--- src/rtl/awg_pkg.sv ---
// Shared AWG definitions: default widths, sweep mode codes and sequencer state encoding.
package awg_pkg;

  localparam int unsigned AWG_FREQ_W  = 16;
  localparam int unsigned AWG_DWELL_W = 16;

  // Code 3 is reserved and behaves as single-shot.
  localparam logic [1:0] MODE_SINGLE   = 2'd0;
  localparam logic [1:0] MODE_REPEAT   = 2'd1;
  localparam logic [1:0] MODE_TRIANGLE = 2'd2;

  typedef enum logic [1:0] {
    ST_IDLE  = 2'd0,
    ST_DWELL = 2'd1,
    ST_STEP  = 2'd2
  } awg_state_e;

endpackage

--- src/rtl/awg_dwell_timer.sv ---
// Loadable down-counter that stops at zero; expired flags the zero count.
module awg_dwell_timer
  import awg_pkg::*;
#(
  parameter int unsigned W = AWG_DWELL_W
) (
  input  logic         clk,
  input  logic         rst,
  input  logic         i_load,
  input  logic [W-1:0] i_value,
  output logic         o_expired
);

  logic [W-1:0] r_count;

  always_ff @(posedge clk or posedge rst) begin
    if (rst) begin
      r_count <= '0;
    end else if (i_load) begin
      r_count <= i_value;
    end else if (r_count != '0) begin
      r_count <= r_count - W'(1);
    end
  end

  assign o_expired = (r_count == '0);

endmodule

--- src/rtl/awg_sweep_sequencer.sv ---
// Frequency-sweep scheduler: passes manual_freq through when idle, otherwise
// steps start..stop with a per-point dwell in single, repeat or triangle shape.
module awg_sweep_sequencer
  import awg_pkg::*;
#(
  parameter int unsigned FREQ_W  = AWG_FREQ_W,
  parameter int unsigned DWELL_W = AWG_DWELL_W
) (
  input  logic               clk,
  input  logic               rst,
  input  logic               cfg_valid,
  output logic               cfg_ready,
  input  logic [FREQ_W-1:0]  cfg_start,
  input  logic [FREQ_W-1:0]  cfg_stop,
  input  logic [FREQ_W-1:0]  cfg_step,
  input  logic [DWELL_W-1:0] cfg_dwell,
  input  logic [1:0]         cfg_mode,
  input  logic               start,
  input  logic               abort,
  input  logic [FREQ_W-1:0]  manual_freq,
  output logic [FREQ_W-1:0]  frequency,
  output logic               freq_update,
  output logic               busy,
  output logic               done,
  output logic               cfg_err,
  output logic               dir_down
);

  awg_state_e         r_state;
  logic [FREQ_W-1:0]  r_start, r_stop, r_step, r_freq;
  logic [DWELL_W-1:0] r_dwell;
  logic [1:0]         r_mode;
  logic               r_freq_update, r_busy, r_done, r_cfg_err, r_dir_down, r_cfg_ready;

  logic               w_cfg_acc, w_start_ok, w_start_acc;
  logic [FREQ_W-1:0]  w_eff_start, w_eff_stop, w_eff_step;
  logic [DWELL_W-1:0] w_eff_dwell, w_load_dwell, w_timer_value;
  logic               w_timer_load, w_timer_expired, w_load_zero;
  logic [FREQ_W:0]    w_sum;
  logic               w_up_ok, w_dn_ok, w_end, w_next_dir;
  logic [FREQ_W-1:0]  w_diff, w_next_freq;

  // A same-cycle config write is validated and used by the start it accompanies.
  assign w_cfg_acc   = cfg_valid & r_cfg_ready;
  assign w_eff_start = w_cfg_acc ? cfg_start : r_start;
  assign w_eff_stop  = w_cfg_acc ? cfg_stop  : r_stop;
  assign w_eff_step  = w_cfg_acc ? cfg_step  : r_step;
  assign w_eff_dwell = w_cfg_acc ? cfg_dwell : r_dwell;
  assign w_start_ok  = (w_eff_start <= w_eff_stop) && (w_eff_step != '0);
  assign w_start_acc = (r_state == ST_IDLE) && start && w_start_ok;

  // The STEP cycle is one of the dwell+1 visible cycles, so the timer holds
  // dwell-1 and a zero dwell skips DWELL entirely.
  assign w_load_dwell  = (r_state == ST_IDLE) ? w_eff_dwell : r_dwell;
  assign w_load_zero   = (w_load_dwell == '0);
  assign w_timer_value = w_load_zero ? '0 : (w_load_dwell - DWELL_W'(1));
  assign w_timer_load  = w_start_acc || ((r_state == ST_STEP) && !abort && !w_end);

  awg_dwell_timer #(.W(DWELL_W)) u_dwell_timer (
    .clk       (clk),
    .rst       (rst),
    .i_load    (w_timer_load),
    .i_value   (w_timer_value),
    .o_expired (w_timer_expired)
  );

  // One extra bit keeps freq+step and start+step from wrapping.
  assign w_sum   = {1'b0, r_freq} + {1'b0, r_step};
  assign w_up_ok = (w_sum <= {1'b0, r_stop});
  assign w_dn_ok = ({1'b0, r_freq} >= ({1'b0, r_start} + {1'b0, r_step}));
  assign w_diff  = r_freq - r_step;

  always_comb begin
    w_next_freq = r_freq;
    w_next_dir  = r_dir_down;
    w_end       = 1'b0;
    if (!r_dir_down) begin
      if (w_up_ok) begin
        w_next_freq = w_sum[FREQ_W-1:0];
      end else if (r_mode == MODE_TRIANGLE) begin
        if (w_dn_ok) begin
          w_next_freq = w_diff;
          w_next_dir  = 1'b1;
        end
      end else if (r_mode == MODE_REPEAT) begin
        w_next_freq = r_start;
      end else begin
        w_end = 1'b1;
      end
    end else begin
      if (w_dn_ok) begin
        w_next_freq = w_diff;
      end else if (w_up_ok) begin
        w_next_freq = w_sum[FREQ_W-1:0];
        w_next_dir  = 1'b0;
      end
    end
  end

  always_ff @(posedge clk or posedge rst) begin
    if (rst) begin
      r_state       <= ST_IDLE;
      r_start       <= '0;
      r_stop        <= '0;
      r_step        <= '0;
      r_dwell       <= '0;
      r_mode        <= '0;
      r_freq        <= '0;
      r_freq_update <= 1'b0;
      r_busy        <= 1'b0;
      r_done        <= 1'b0;
      r_cfg_err     <= 1'b0;
      r_dir_down    <= 1'b0;
      r_cfg_ready   <= 1'b0;
    end else begin
      r_freq_update <= 1'b0;
      r_done        <= 1'b0;
      r_cfg_err     <= 1'b0;
      case (r_state)
        ST_IDLE: begin
          if (w_cfg_acc) begin
            r_start <= cfg_start;
            r_stop  <= cfg_stop;
            r_step  <= cfg_step;
            r_dwell <= cfg_dwell;
            r_mode  <= cfg_mode;
          end
          if (w_start_acc) begin
            r_freq        <= w_eff_start;
            r_freq_update <= 1'b1;
            r_dir_down    <= 1'b0;
            r_busy        <= 1'b1;
            r_cfg_ready   <= 1'b0;
            r_state       <= w_load_zero ? ST_STEP : ST_DWELL;
          end else begin
            r_freq      <= manual_freq;
            r_cfg_err   <= start;
            r_busy      <= 1'b0;
            r_cfg_ready <= 1'b1;
          end
        end
        ST_DWELL, ST_STEP: begin
          if (abort || ((r_state == ST_STEP) && w_end)) begin
            r_freq        <= manual_freq;
            r_freq_update <= 1'b1;
            r_done        <= !abort;
            r_dir_down    <= 1'b0;
            r_busy        <= 1'b0;
            r_cfg_ready   <= 1'b1;
            r_state       <= ST_IDLE;
          end else if (r_state == ST_DWELL) begin
            if (w_timer_expired) r_state <= ST_STEP;
          end else begin
            r_freq        <= w_next_freq;
            r_dir_down    <= w_next_dir;
            r_freq_update <= 1'b1;
            r_state       <= w_load_zero ? ST_STEP : ST_DWELL;
          end
        end
        default: r_state <= ST_IDLE;
      endcase
    end
  end

  assign frequency   = r_freq;
  assign freq_update = r_freq_update;
  assign busy        = r_busy;
  assign done        = r_done;
  assign cfg_err     = r_cfg_err;
  assign dir_down    = r_dir_down;
  assign cfg_ready   = r_cfg_ready;

endmodule

--- config.mk ---
export PLATFORM = ihp-sg13g2
export DESIGN_NAME = awg_sweep_sequencer
export DESIGN_NICKNAME = d
export VERILOG_FILES = /design/src/rtl/awg_pkg.sv /design/src/rtl/awg_dwell_timer.sv /design/src/rtl/awg_sweep_sequencer.sv
export SDC_FILE = /design/constraint.sdc
export NUM_CORES = 1
export LEC_CHECK = 0
export ABC_AREA = 1
export BUFFER_PORTS_ARGS = -buffer_cell sg13g2_buf_4
export CORE_MARGIN = 24
export CORE_UTILIZATION = 46
export CTS_CLUSTER_DIAMETER = 200
export DETAILED_ROUTE_END_ITERATION = 10
export PLACE_DENSITY = 0.72
export SYNTH_ARGS = -nofsm -noshare
export SYNTH_HDL_FRONTEND = slang
export SYNTH_SLANG_ARGS = --single-unit
--- constraint.sdc ---
create_clock -name clk -period 4.11 [get_ports clk]
set_clock_uncertainty 0.2 [all_clocks]
set_input_delay 0.2055 -clock clk [delete_from_list [all_inputs] [get_ports clk]]
set_output_delay 0.2055 -clock clk [all_outputs]
set_load 0.03 [all_outputs]
* After elaboration in Yosys (flattened, before gate mapping)
Cells that the tools add are included.
Storage, ports and cells: register bits 106, bits of input ports 87, word-level logic and storage cells 109
Cells by class: add/subtract/negate cells 5, order comparisons 3, eq/ne operators 11, muxes and demuxes 52, bitwise operators 1, reductions and logical operators 23
Operators by type and width (number):
- 2-to-1 mux 16 bit | 18
- adder 16 x 16 -> 17 bit | 2
- logical NOT 16 bit | 2
- one-hot mux 16 bit (2 select lines) | 1
- nonzero test 16 bit | 2
- subtractor 16 x 1 -> 16 bit, second input constant | 2
- 2-to-1 mux 1 bit | 23
- >= comparator 16 x 17 -> 1 bit | 1
- <= comparator 17 x 16 -> 1 bit | 1
- <= comparator 16 bit | 1
- subtractor 16 bit | 1
- 2-to-1 mux 2 bit | 5
- inequality test 5 bit, second input constant | 2
- one-hot mux 1 bit (2 select lines) | 4
- logical AND 1 bit | 6
- inequality test 6 bit, second input constant | 1
- AND reduction 2 bit | 3
- AND reduction 5 bit | 1
- == test 2 x 1 -> 1 bit, second input constant | 2
- == test 2 bit, second input constant | 2
- inequality test 2 bit, second input constant | 2
- inequality test 4 x 3 -> 1 bit, second input constant | 1
- one-hot mux 2 bit (2 select lines) | 1
- nonzero test 2 bit | 2
- other kinds (7) | 9

* Longest topological paths before layout
Gate-level depths: netlist of run 1.
depth in word-level cells 9, mapped depth 43

* Cells and area by module
A second synthesis of run 1 with hierarchy kept.
Second synthesis, totals: cells, all modules 1434, area total of the unflattened synthesis 16127.6 µm²
By module, submodules not included:
- awg_sweep_sequencer | times used 1, cells each 1317, area an instance 14469.3 µm², sequential area each 4409.0 µm²
- awg_dwell_timer | times used 1, cells each 117, area an instance 1658.4 µm², sequential area each 783.8 µm²

* Least setup slack after synthesis of run 1
OpenSTA, ideal clock, no wires.
kind reg-to-reg, start point register r_freq[0], in the netlist frequency[0], end point register r_freq[5], in the netlist frequency[5], library setup time 0.120 ns, arrival 2.802 ns, required time 3.790 ns, setup slack 0.989 ns, cell stages (with the launch flop) 41, clock period less this slack 3.121 ns, path through dfrbpq_1 nand2_1 o21ai_1 nand2_1 nand2_1 nand2_2 nand2_2 nand2_2 nand2_1 nand2_2 nand2_2 nand2_2 nand2_2 nand2_1 nand2_2 nand2_1 nand2_2 nand2_2 [5 not listed] nand2_1 nand2_2 nand2_1 nand2_1 nand2_2 nand2_1 a21oi_2 nor2b_2 buf_8 nor3_2 nand3_1 buf_4 nand4_1 buf_4 nand2_2 buf_8 nand2_1 nor2b_1
Between the ends: cells in the longest elaborated chain, start to end 8, elaborated cells between the ends (all ways) 22
RTL lines:
- from (decl) | RTL line awg_sweep_sequencer.sv:30 | logic [FREQ_W-1:0] r_start, r_stop, r_step, r_freq;
- from (signal assigned) | RTL line awg_sweep_sequencer.sv:129 | r_freq <= w_eff_start;
- from (signal assigned) | RTL line awg_sweep_sequencer.sv:136 | r_freq <= manual_freq;
- from (signal assigned) | RTL line awg_sweep_sequencer.sv:144 | r_freq <= manual_freq;
- adder 16 x 16 -> 17 bit or subtractor 16 bit (tied branches) | RTL line awg_sweep_sequencer.sv:68, awg_sweep_sequencer.sv:71
- <= comparator 17 x 16 -> 1 bit or 2-to-1 mux 16 bit (tied branches) | RTL line awg_sweep_sequencer.sv:69, awg_sweep_sequencer.sv:81
- 2-to-1 mux 1 bit or 2-to-1 mux 16 bit (tied branches) | RTL line awg_sweep_sequencer.sv:78, awg_sweep_sequencer.sv:80
- 2-to-1 mux 1 bit or 2-to-1 mux 16 bit (tied branches) | RTL line awg_sweep_sequencer.sv:77, awg_sweep_sequencer.sv:78
- logical AND 1 bit or 2-to-1 mux 16 bit (tied branches) | RTL line awg_sweep_sequencer.sv:143, awg_sweep_sequencer.sv:77
- logical OR 1 bit or 2-to-1 mux 16 bit (tied branches) | RTL line awg_sweep_sequencer.sv:143, awg_sweep_sequencer.sv:151
- inequality test 6 bit (no line) (tied with other cells)
- AND reduction 5 bit (no line) or one-hot mux 16 bit (2 select lines) (tied branches)
Parallel ways exist; a longest one is shown, timed or not. The select of a mux whose other input is x is not followed. A chain may end at the register's enable or synchronous reset.

* Worst setup path in the final report of run 1
start point register r_cfg_ready, in the netlist cfg_ready, end point register r_freq[10], in the netlist frequency[10]
Between the ends: cells in the longest elaborated chain, start to end 7, elaborated cells between the ends (all ways) 10
RTL lines:
- from (decl) | RTL line awg_sweep_sequencer.sv:33 | logic r_freq_update, r_busy, r_done, r_cfg_err, r_dir_down, r_cfg_ready;
- from (signal assigned) | RTL line awg_sweep_sequencer.sv:114 | r_cfg_ready <= 1'b0;
- from (signal assigned) | RTL line awg_sweep_sequencer.sv:133 | r_cfg_ready <= 1'b0;
- from (signal assigned) | RTL line awg_sweep_sequencer.sv:139 | r_cfg_ready <= 1'b1;
- AND 1 bit * | RTL line awg_sweep_sequencer.sv:44 | assign w_cfg_acc = cfg_valid & r_cfg_ready;
- 2-to-1 mux 16 bit
- <= comparator 16 bit or nonzero test 16 bit (tied branches) | RTL line awg_sweep_sequencer.sv:49 | assign w_start_ok = (w_eff_start <= w_eff_stop) && (w_eff_step != '0);
- logical AND 1 bit | RTL line awg_sweep_sequencer.sv:49
- logical AND 1 bit | RTL line awg_sweep_sequencer.sv:50 | assign w_start_acc = (r_state == ST_IDLE) && start && w_start_ok;
- 2-to-1 mux 16 bit * | RTL line awg_sweep_sequencer.sv:128 | if (w_start_acc) begin
- one-hot mux 16 bit (2 select lines) * | RTL line awg_sweep_sequencer.sv:119 | case (r_state)
Mark *: on every way between the ends. The rest lies on a longest branch, timed or not.

==> summary.txt, run 1 <==
Outcome
  – Status: finished with violations
  – Failing checks: fanout limit

STA
  – RSZ-0062 raised after global routing: no
  – Tmin final: 3.82 ns
  – Max-fanout violation count: 1
  – Fin crit share: 93.0%
  – Actual slew at the worst max-slew pin: 0.387 ns
  – Max-slew headroom: 84.6%
  – TNS Setup: 0 ns
  – Final Slew Violations: 0
  – FMAX: 0.262 GHz
  – # setup viols final: 0
  – Endpoints failing hold: 0

Floorplanning
  – Die Y: around 240 um
  – Die ar.: ~0.057 sq mm
  – Tap cells: 0
  – Initial core utilization: 47.2%
  – Core area: around 0.035 sq mm
  – Die Span X: between 200 and 250 um
  – IO Count: 109
  – Placement Rows: 49

Synth
  – Synth top area cells: dfrbpq_1 (31%), nand2_1 (13%), nor2_1 (7.8%)
  – Ys flop type: dfrbpq_1
  – Synth Instances: 1,433
  – Syn_nets: between 1,500 and 2,000
  – Mapped Area: about 0.017 sq mm
  – Yosys top cell area share: 31.3%
  – Synth area leader: dfrbpq_1
  – Post-synthesis sequential area ratio: between 30% and 40%
  – Syn Area/Cell: 11.6 sq um
  – #FFs+latches synth: around 110
  – Number of unique standard cell types used by synthesis: 32
  – Yosys warnings: 1

Critical path
  – CP Data Arrival Time: 3.82 ns
  – Startpoint types: flip-flop
  – Setup CP Type: flip-flop to flip-flop
  – Crit end category: flip-flop
  – Required @ worst endpoint: 4.10 ns
  – Worst-path fanout max: 8

Clock tree
  – Worst-Skew Late Latency: 0.31 ns
  – Root Buffer: buf_8
  – Post-CTS setup buffer count: 0
  – CTS tree: built
  – H-tree Lvls: 4
  – CTS sink cnt: approximately 110
  – CTS buffer count: 17
  – CTS resizes: 0
  – CTS max path bufs: 2
  – Clock slew at reported path FFs: 0.03 ns
  – Hold-fix buffers, CTS: 58

Drt
  – DRT iter0 DRCs: approximately 620
  – Wire per inst: 25.6 um
  – DRT Pass-1 Iters: 5
  – Vias post-DR: 9,845
  – Final wirelength: about 42,000 um
  – DR vias/cell: 5.99
  – Post-route ant nets: 0
  – DRC viols: 0

Finish
  – Commonest non-fill, non-tap cell in the layout: nand2_1
  – Design Area, Final: 0.0197 sq mm
  – Nets: 1,726
  – Most frequent cells in the layout: nand2_1 (292), nor2_1 (177), inv_1 (176)
  – Ant diodes: 0
  – Fraction of layout cells with a size suffix above 1: 10.7%
  – P&R area growth vs syn: 18.6%

GRT
  – First-pass GRT wire length: 65,100 um
  – Overall routing resource usage: 9.79%
  – GR Overflow Total: 0
  – Initial antenna violation count: 0
  – Largest net degree at the start of global routing: 17
  – Vias in the first global route: about 9,700

Placed design
  – DP HPWL: 33,800 um
  – GP Congestion: 0.523
  – PortBufs: 108
  – Placed Area: ~0.018 sq mm

Flow run
  – Max cap viols: 0

Hold path
  – HP Class: input port to flip-flop
[layer usage]
| metal | up-vias | GRT usage (%) | wire [um] |
|---|---|---|---|
| Metal4 | 8 | 0.453 | 2800 |
| Metal2 | 4443 | 23.7 | 20400 |
| Metal1 | 5037 | - | - |
| Metal3 | 357 | 15.8 | 18900 |
| Metal5 | - | 0 | 74 |
[cell type report]
type                    count  area (sq um)
clock inverters             6          32.7
clock buffers              17           749
flip-flops and latches    106          5190
multi-input cells        1083          9510
repair buffers            257          3210
fillers                  2036         15500
inverters                 174           962
[sequential cells by signal, indices dropped and copies added (netlist names), 2 cells and up]
name / count
r_start: 16
r_mode: 2
u_dwell_timer.r_count: 16
r_state: 2
r_step: 16
r_dwell: 16
frequency: 16
r_stop: 16
[critical path, cell delays in order (launching register included)]
cell and delay (ns):
dfrbpq_1 0.22, nand2_1 0.24, buf_1 0.25, o21ai_1 0.21, nand2b_1 0.13, nand2b_1 0.06
a21oi_1 0.13, nand2_1 0.08, nor3_1 0.17, nand3_1 0.11, nor3_1 0.24, nand4_1 0.15
o21ai_1 0.15, nand2_1 0.10, nor2b_1 0.25, buf_1 0.25, buf_1 0.21, buf_1 0.18
a21oi_1 0.09, o21ai_1 0.05, nand3_1 0.10, nor2_1 0.09, nor2b_1 0.05
[kinds of logic after synthesis]
family / after synthesis / share of synthesized area (%)
and+or+nand+nor: 793 / 39.1
buffers and inverters: 244 / 11.2
AOI/OAI and AO/OA: 231 / 12.9
DFF: 106 / 31.3
xor gates and xnor gates: 52 / 4.56
muxes: 7 / 0.788
[stage by stage]
stage | setup slack [ns] | std cells | utilization, % | hold WS, ns
detailed placement | 0.409 | 1562 | 51.1 | 0.0837
finish | 0.287 | 1643 | 56.0 | 0.0186
CTS | 0.393 | 1643 | 56.0 | 0.00490
global route | 0.00305 | 1643 | 56.0 | 0.00413
global placement | 0.398 | 1562 | 51.1 | 0.0782
floorplan | 0.989 | 1433 | - | 0.0614
[path summary, 6_finish.rpt]
check	end	cells past startpoint	slack [ns]	from
setup / recovery	frequency[10]$_DFFE_PP0P_	22	0.29	cfg_ready$_DFFE_PP0P_
hold / removal	frequency[7]$_DFFE_PP0P_	5	0.02	manual_freq[7]
setup reg to reg	frequency[10]$_DFFE_PP0P_	22	0.29	cfg_ready$_DFFE_PP0P_
hold reg to reg	r_stop[3]$_DFFE_PP0P_	2	0.10	r_stop[3]$_DFFE_PP0P_
max in group asynchronous	r_step[12]$_DFFE_PP0P_	5	2.78	rst
min in group asynchronous	done$_DFF_PP0_	2	0.06	rst
[cells in the mapped netlist (4+ instances only)]
master    count
nor2b_1      43
nand2_2      29
buf_1        39
nand2_1     292
nand2b_1     68
dfrbpq_1    106
o21ai_1     125
a21o_1        6
buf_2         4
nand3_1     138
nor4_1        8
nand3b_1      7
inv_1       170
xnor2_1      34
nor2_1      177
nor2_2        6
mux2_1        5
a21oi_1      90
and2_1        4
a22oi_1       8
buf_8        21
buf_4         6
nor3_1       10
nand4_1       6
xor2_1       18
Power of run 1 is not shown: default switching activity piles up to over one toggle a cycle in this logic, so the estimate is an artifact.
==> run 2: changes to the inputs <==
RECOVER_POWER = 50   (was not set)
==> summary.txt, run 2 (synthesis gave the netlist of run 1 again) <==
Outcome
  – Status: finished with violations (unchanged)
  – Failing checks: fanout limit (unchanged)

Flow run
  – Max cap viols: 0 (unchanged)

Clock tree
  – CTS tree: built (unchanged)
  – CTS buffer count: 17 (unchanged)
  – CTS resizes: 0 (unchanged)
  – CTS max path bufs: 2 (unchanged)
  – Root Buffer: buf_8 (unchanged)
  – CTS sink cnt: 106 (unchanged)
  – Worst-Skew Late Latency: 0.31 ns (about the same)
  – H-tree Lvls: 4 (unchanged)
  – Clock slew at reported path FFs: 0.03 ns (about the same)

Drt
  – DRT iter0 DRCs: 610 (was 623)
  – DRC viols: 0 (unchanged)
  – DRT Pass-1 Iters: 4 (was 5)
  – Post-route ant nets: 0 (unchanged)
  – Vias post-DR: 9,881 (was 9,845)
  – Wire per inst: 25.7 um (was 25.6 um)
  – Final wirelength: 42,200 um (was 42,100 um)
  – DR vias/cell: 6.01 (was 5.99)

STA
  – Endpoints failing hold: 0 (unchanged)
  – # setup viols final: 0 (unchanged)
  – Setup WS post-layout: 0.296 ns (was 0.287 ns)
  – Final Slew Violations: 0 (unchanged)
  – Hold_ws: 0.0193 ns (was 0.0186 ns)
  – Max-slew headroom: 83.5% (was 84.6%)
  – Tmin final: 3.81 ns (was 3.82 ns)
  – Fin crit share: 92.8% (was 93.0%)
  – Max-fanout violation count: 1 (unchanged)
  – RSZ-0062 raised after global routing: no (unchanged)
  – TNS Setup: 0 ns (unchanged)
  – Actual slew at the worst max-slew pin: 0.413 ns (was 0.387 ns)
  – FMAX: 0.262 GHz (about the same)

Critical path
  – Ordered list of cells on the worst path: nand2_1, buf_1, o21ai_1, nand2b_1, nand2b_1, a21oi_1, nand2_1, nor3_1, nand3_1, nor3_1, nand4_1, o21ai_1, nand2_1, nor2b_1, inv_1, nand2_1, buf_1, buf_1, a21oi_1, a21oi_1, nor2_1 (was nand2_1, buf_1, o21ai_1, nand2b_1, nand2b_1, a21oi_1, nand2_1, nor3_1, nand3_1, nor3_1, nand4_1, o21ai_1, nand2_1, nor2b_1, buf_1, buf_1, buf_1, a21oi_1, o21ai_1, nand3_1, nor2_1, nor2b_1)
  – Max incr delay on CP: 0.25 ns (about the same)
  – Setup CP Type: flip-flop to flip-flop (unchanged)
  – CP Data Arrival Time: 3.80 ns (was 3.82 ns)
  – CP most frequent cell: nand2_1 (was buf_1)
  – Startpoint types: flip-flop (unchanged)
  – Required @ worst endpoint: 4.10 ns (about the same)
  – Worst-path fanout max: 8 (unchanged)
  – Crit end category: flip-flop (unchanged)
  – Slowest CP cell: buf_1 (unchanged)

GRT
  – GR Overflow Total: 0 (unchanged)
  – Largest net degree at the start of global routing: 17 (unchanged)
  – Overall routing resource usage: 9.79% (unchanged)
  – Initial antenna violation count: 0 (unchanged)
  – Vias in the first global route: 9,678 (unchanged)
  – First-pass GRT wire length: 65,100 um (unchanged)

Floorplanning
  – Initial core utilization: 47.2% (unchanged)
  – IO Count: 109 (unchanged)
  – Die ar.: 0.0565 sq mm (unchanged)
  – Placement Rows: 49 (unchanged)
  – Tap cells: 0 (unchanged)
  – Core area: 0.0351 sq mm (unchanged)
  – Die Y: 238 um (unchanged)
  – Die Span X: 238 um (unchanged)

Placed design
  – Pre-CTS WS: 0.409 ns (unchanged)
  – GP Congestion: 0.523 (unchanged)
  – DP HPWL: 33,800 um (unchanged)
  – PortBufs: 108 (unchanged)

Hold path
  – HP Class: input port to flip-flop (unchanged)

Finish
  – Most frequent cells in the layout: nand2_1 (292), nor2_1 (177), inv_1 (176) (unchanged)
  – Fraction of layout cells with a size suffix above 1: 9.37% (was 10.7%)
  – Commonest non-fill, non-tap cell in the layout: nand2_1 (unchanged)
  – Nets: 1,726 (unchanged)
  – P&R area growth vs syn: 17.7% (was 18.6%)
  – Ant diodes: 0 (unchanged)
## run 2: worst max-delay path, delay by kind of cell, from the launching register on
family	cells	cell delay (ns)
AOI/OAI and AO/OA	5	0.65
DFF	1	0.22
buffers and inverters	4	0.85
and+or+nand+nor	12	1.75
## run 2: path summary, 6_finish.rpt
check / cells past startpoint / slack (ns) / from / end
worst min-delay path: 5 / 0.02 / manual_freq[7] / frequency[7]$_DFFE_PP0P_
max in group asynchronous: 5 / 2.62 / rst / r_step[12]$_DFFE_PP0P_
worst min register to register: 2 / 0.09 / r_stop[3]$_DFFE_PP0P_ / r_stop[3]$_DFFE_PP0P_
worst max-delay path: 21 / 0.30 / cfg_ready$_DFFE_PP0P_ / u_dwell_timer.r_count[9]$_DFFE_PP0P_
worst max register to register: 21 / 0.30 / cfg_ready$_DFFE_PP0P_ / u_dwell_timer.r_count[9]$_DFFE_PP0P_
min in group asynchronous: 2 / 0.20 / rst / r_mode[1]$_DFFE_PP0P_
## run 2: cell type report
class                   instances  area, sq um
fillers                      2051        15600
multi-input cells            1083         9510
flip-flops and latches        106         5190
repair buffers                257         3060
inverters                     174          962
clock buffers                  17          749
clock inverters                 6         32.7
## run 2: what timing repair did
action                                  in CTS  in global routing
hold buffers                                58                  0
endpoints found under the setup margin       0                  0
endpoints found under the hold margin       61                  0
setup buffers                                0                  0
## run 2: stage by stage
step           utilization, %  area [sq um]  cells
6_report                 55.5         19500   1643
5_1_grt                  55.5         19500   1643
4_1_cts                  56.0         19700   1643
3_5_place_dp             51.1         17900   1562
3_3_place_gp             51.1         17900   1562
2_1_floorplan               -         16600   1433
## run 2: metal layers
| layer | track usage, % | share of wire, % | vias to the layer above | wire (um) |
|---|---|---|---|---|
| Metal1 | - | - | 5039 | - |
| Metal2 | 23.7 | 49 | 4451 | 20500 |
| Metal3 | 15.8 | 45 | 372 | 18900 |
| Metal4 | 0.453 | 6.3 | 19 | 2650 |
| Metal5 | 0 | 0.30 | - | 128 |
Power of run 2 is left out for the same reason.
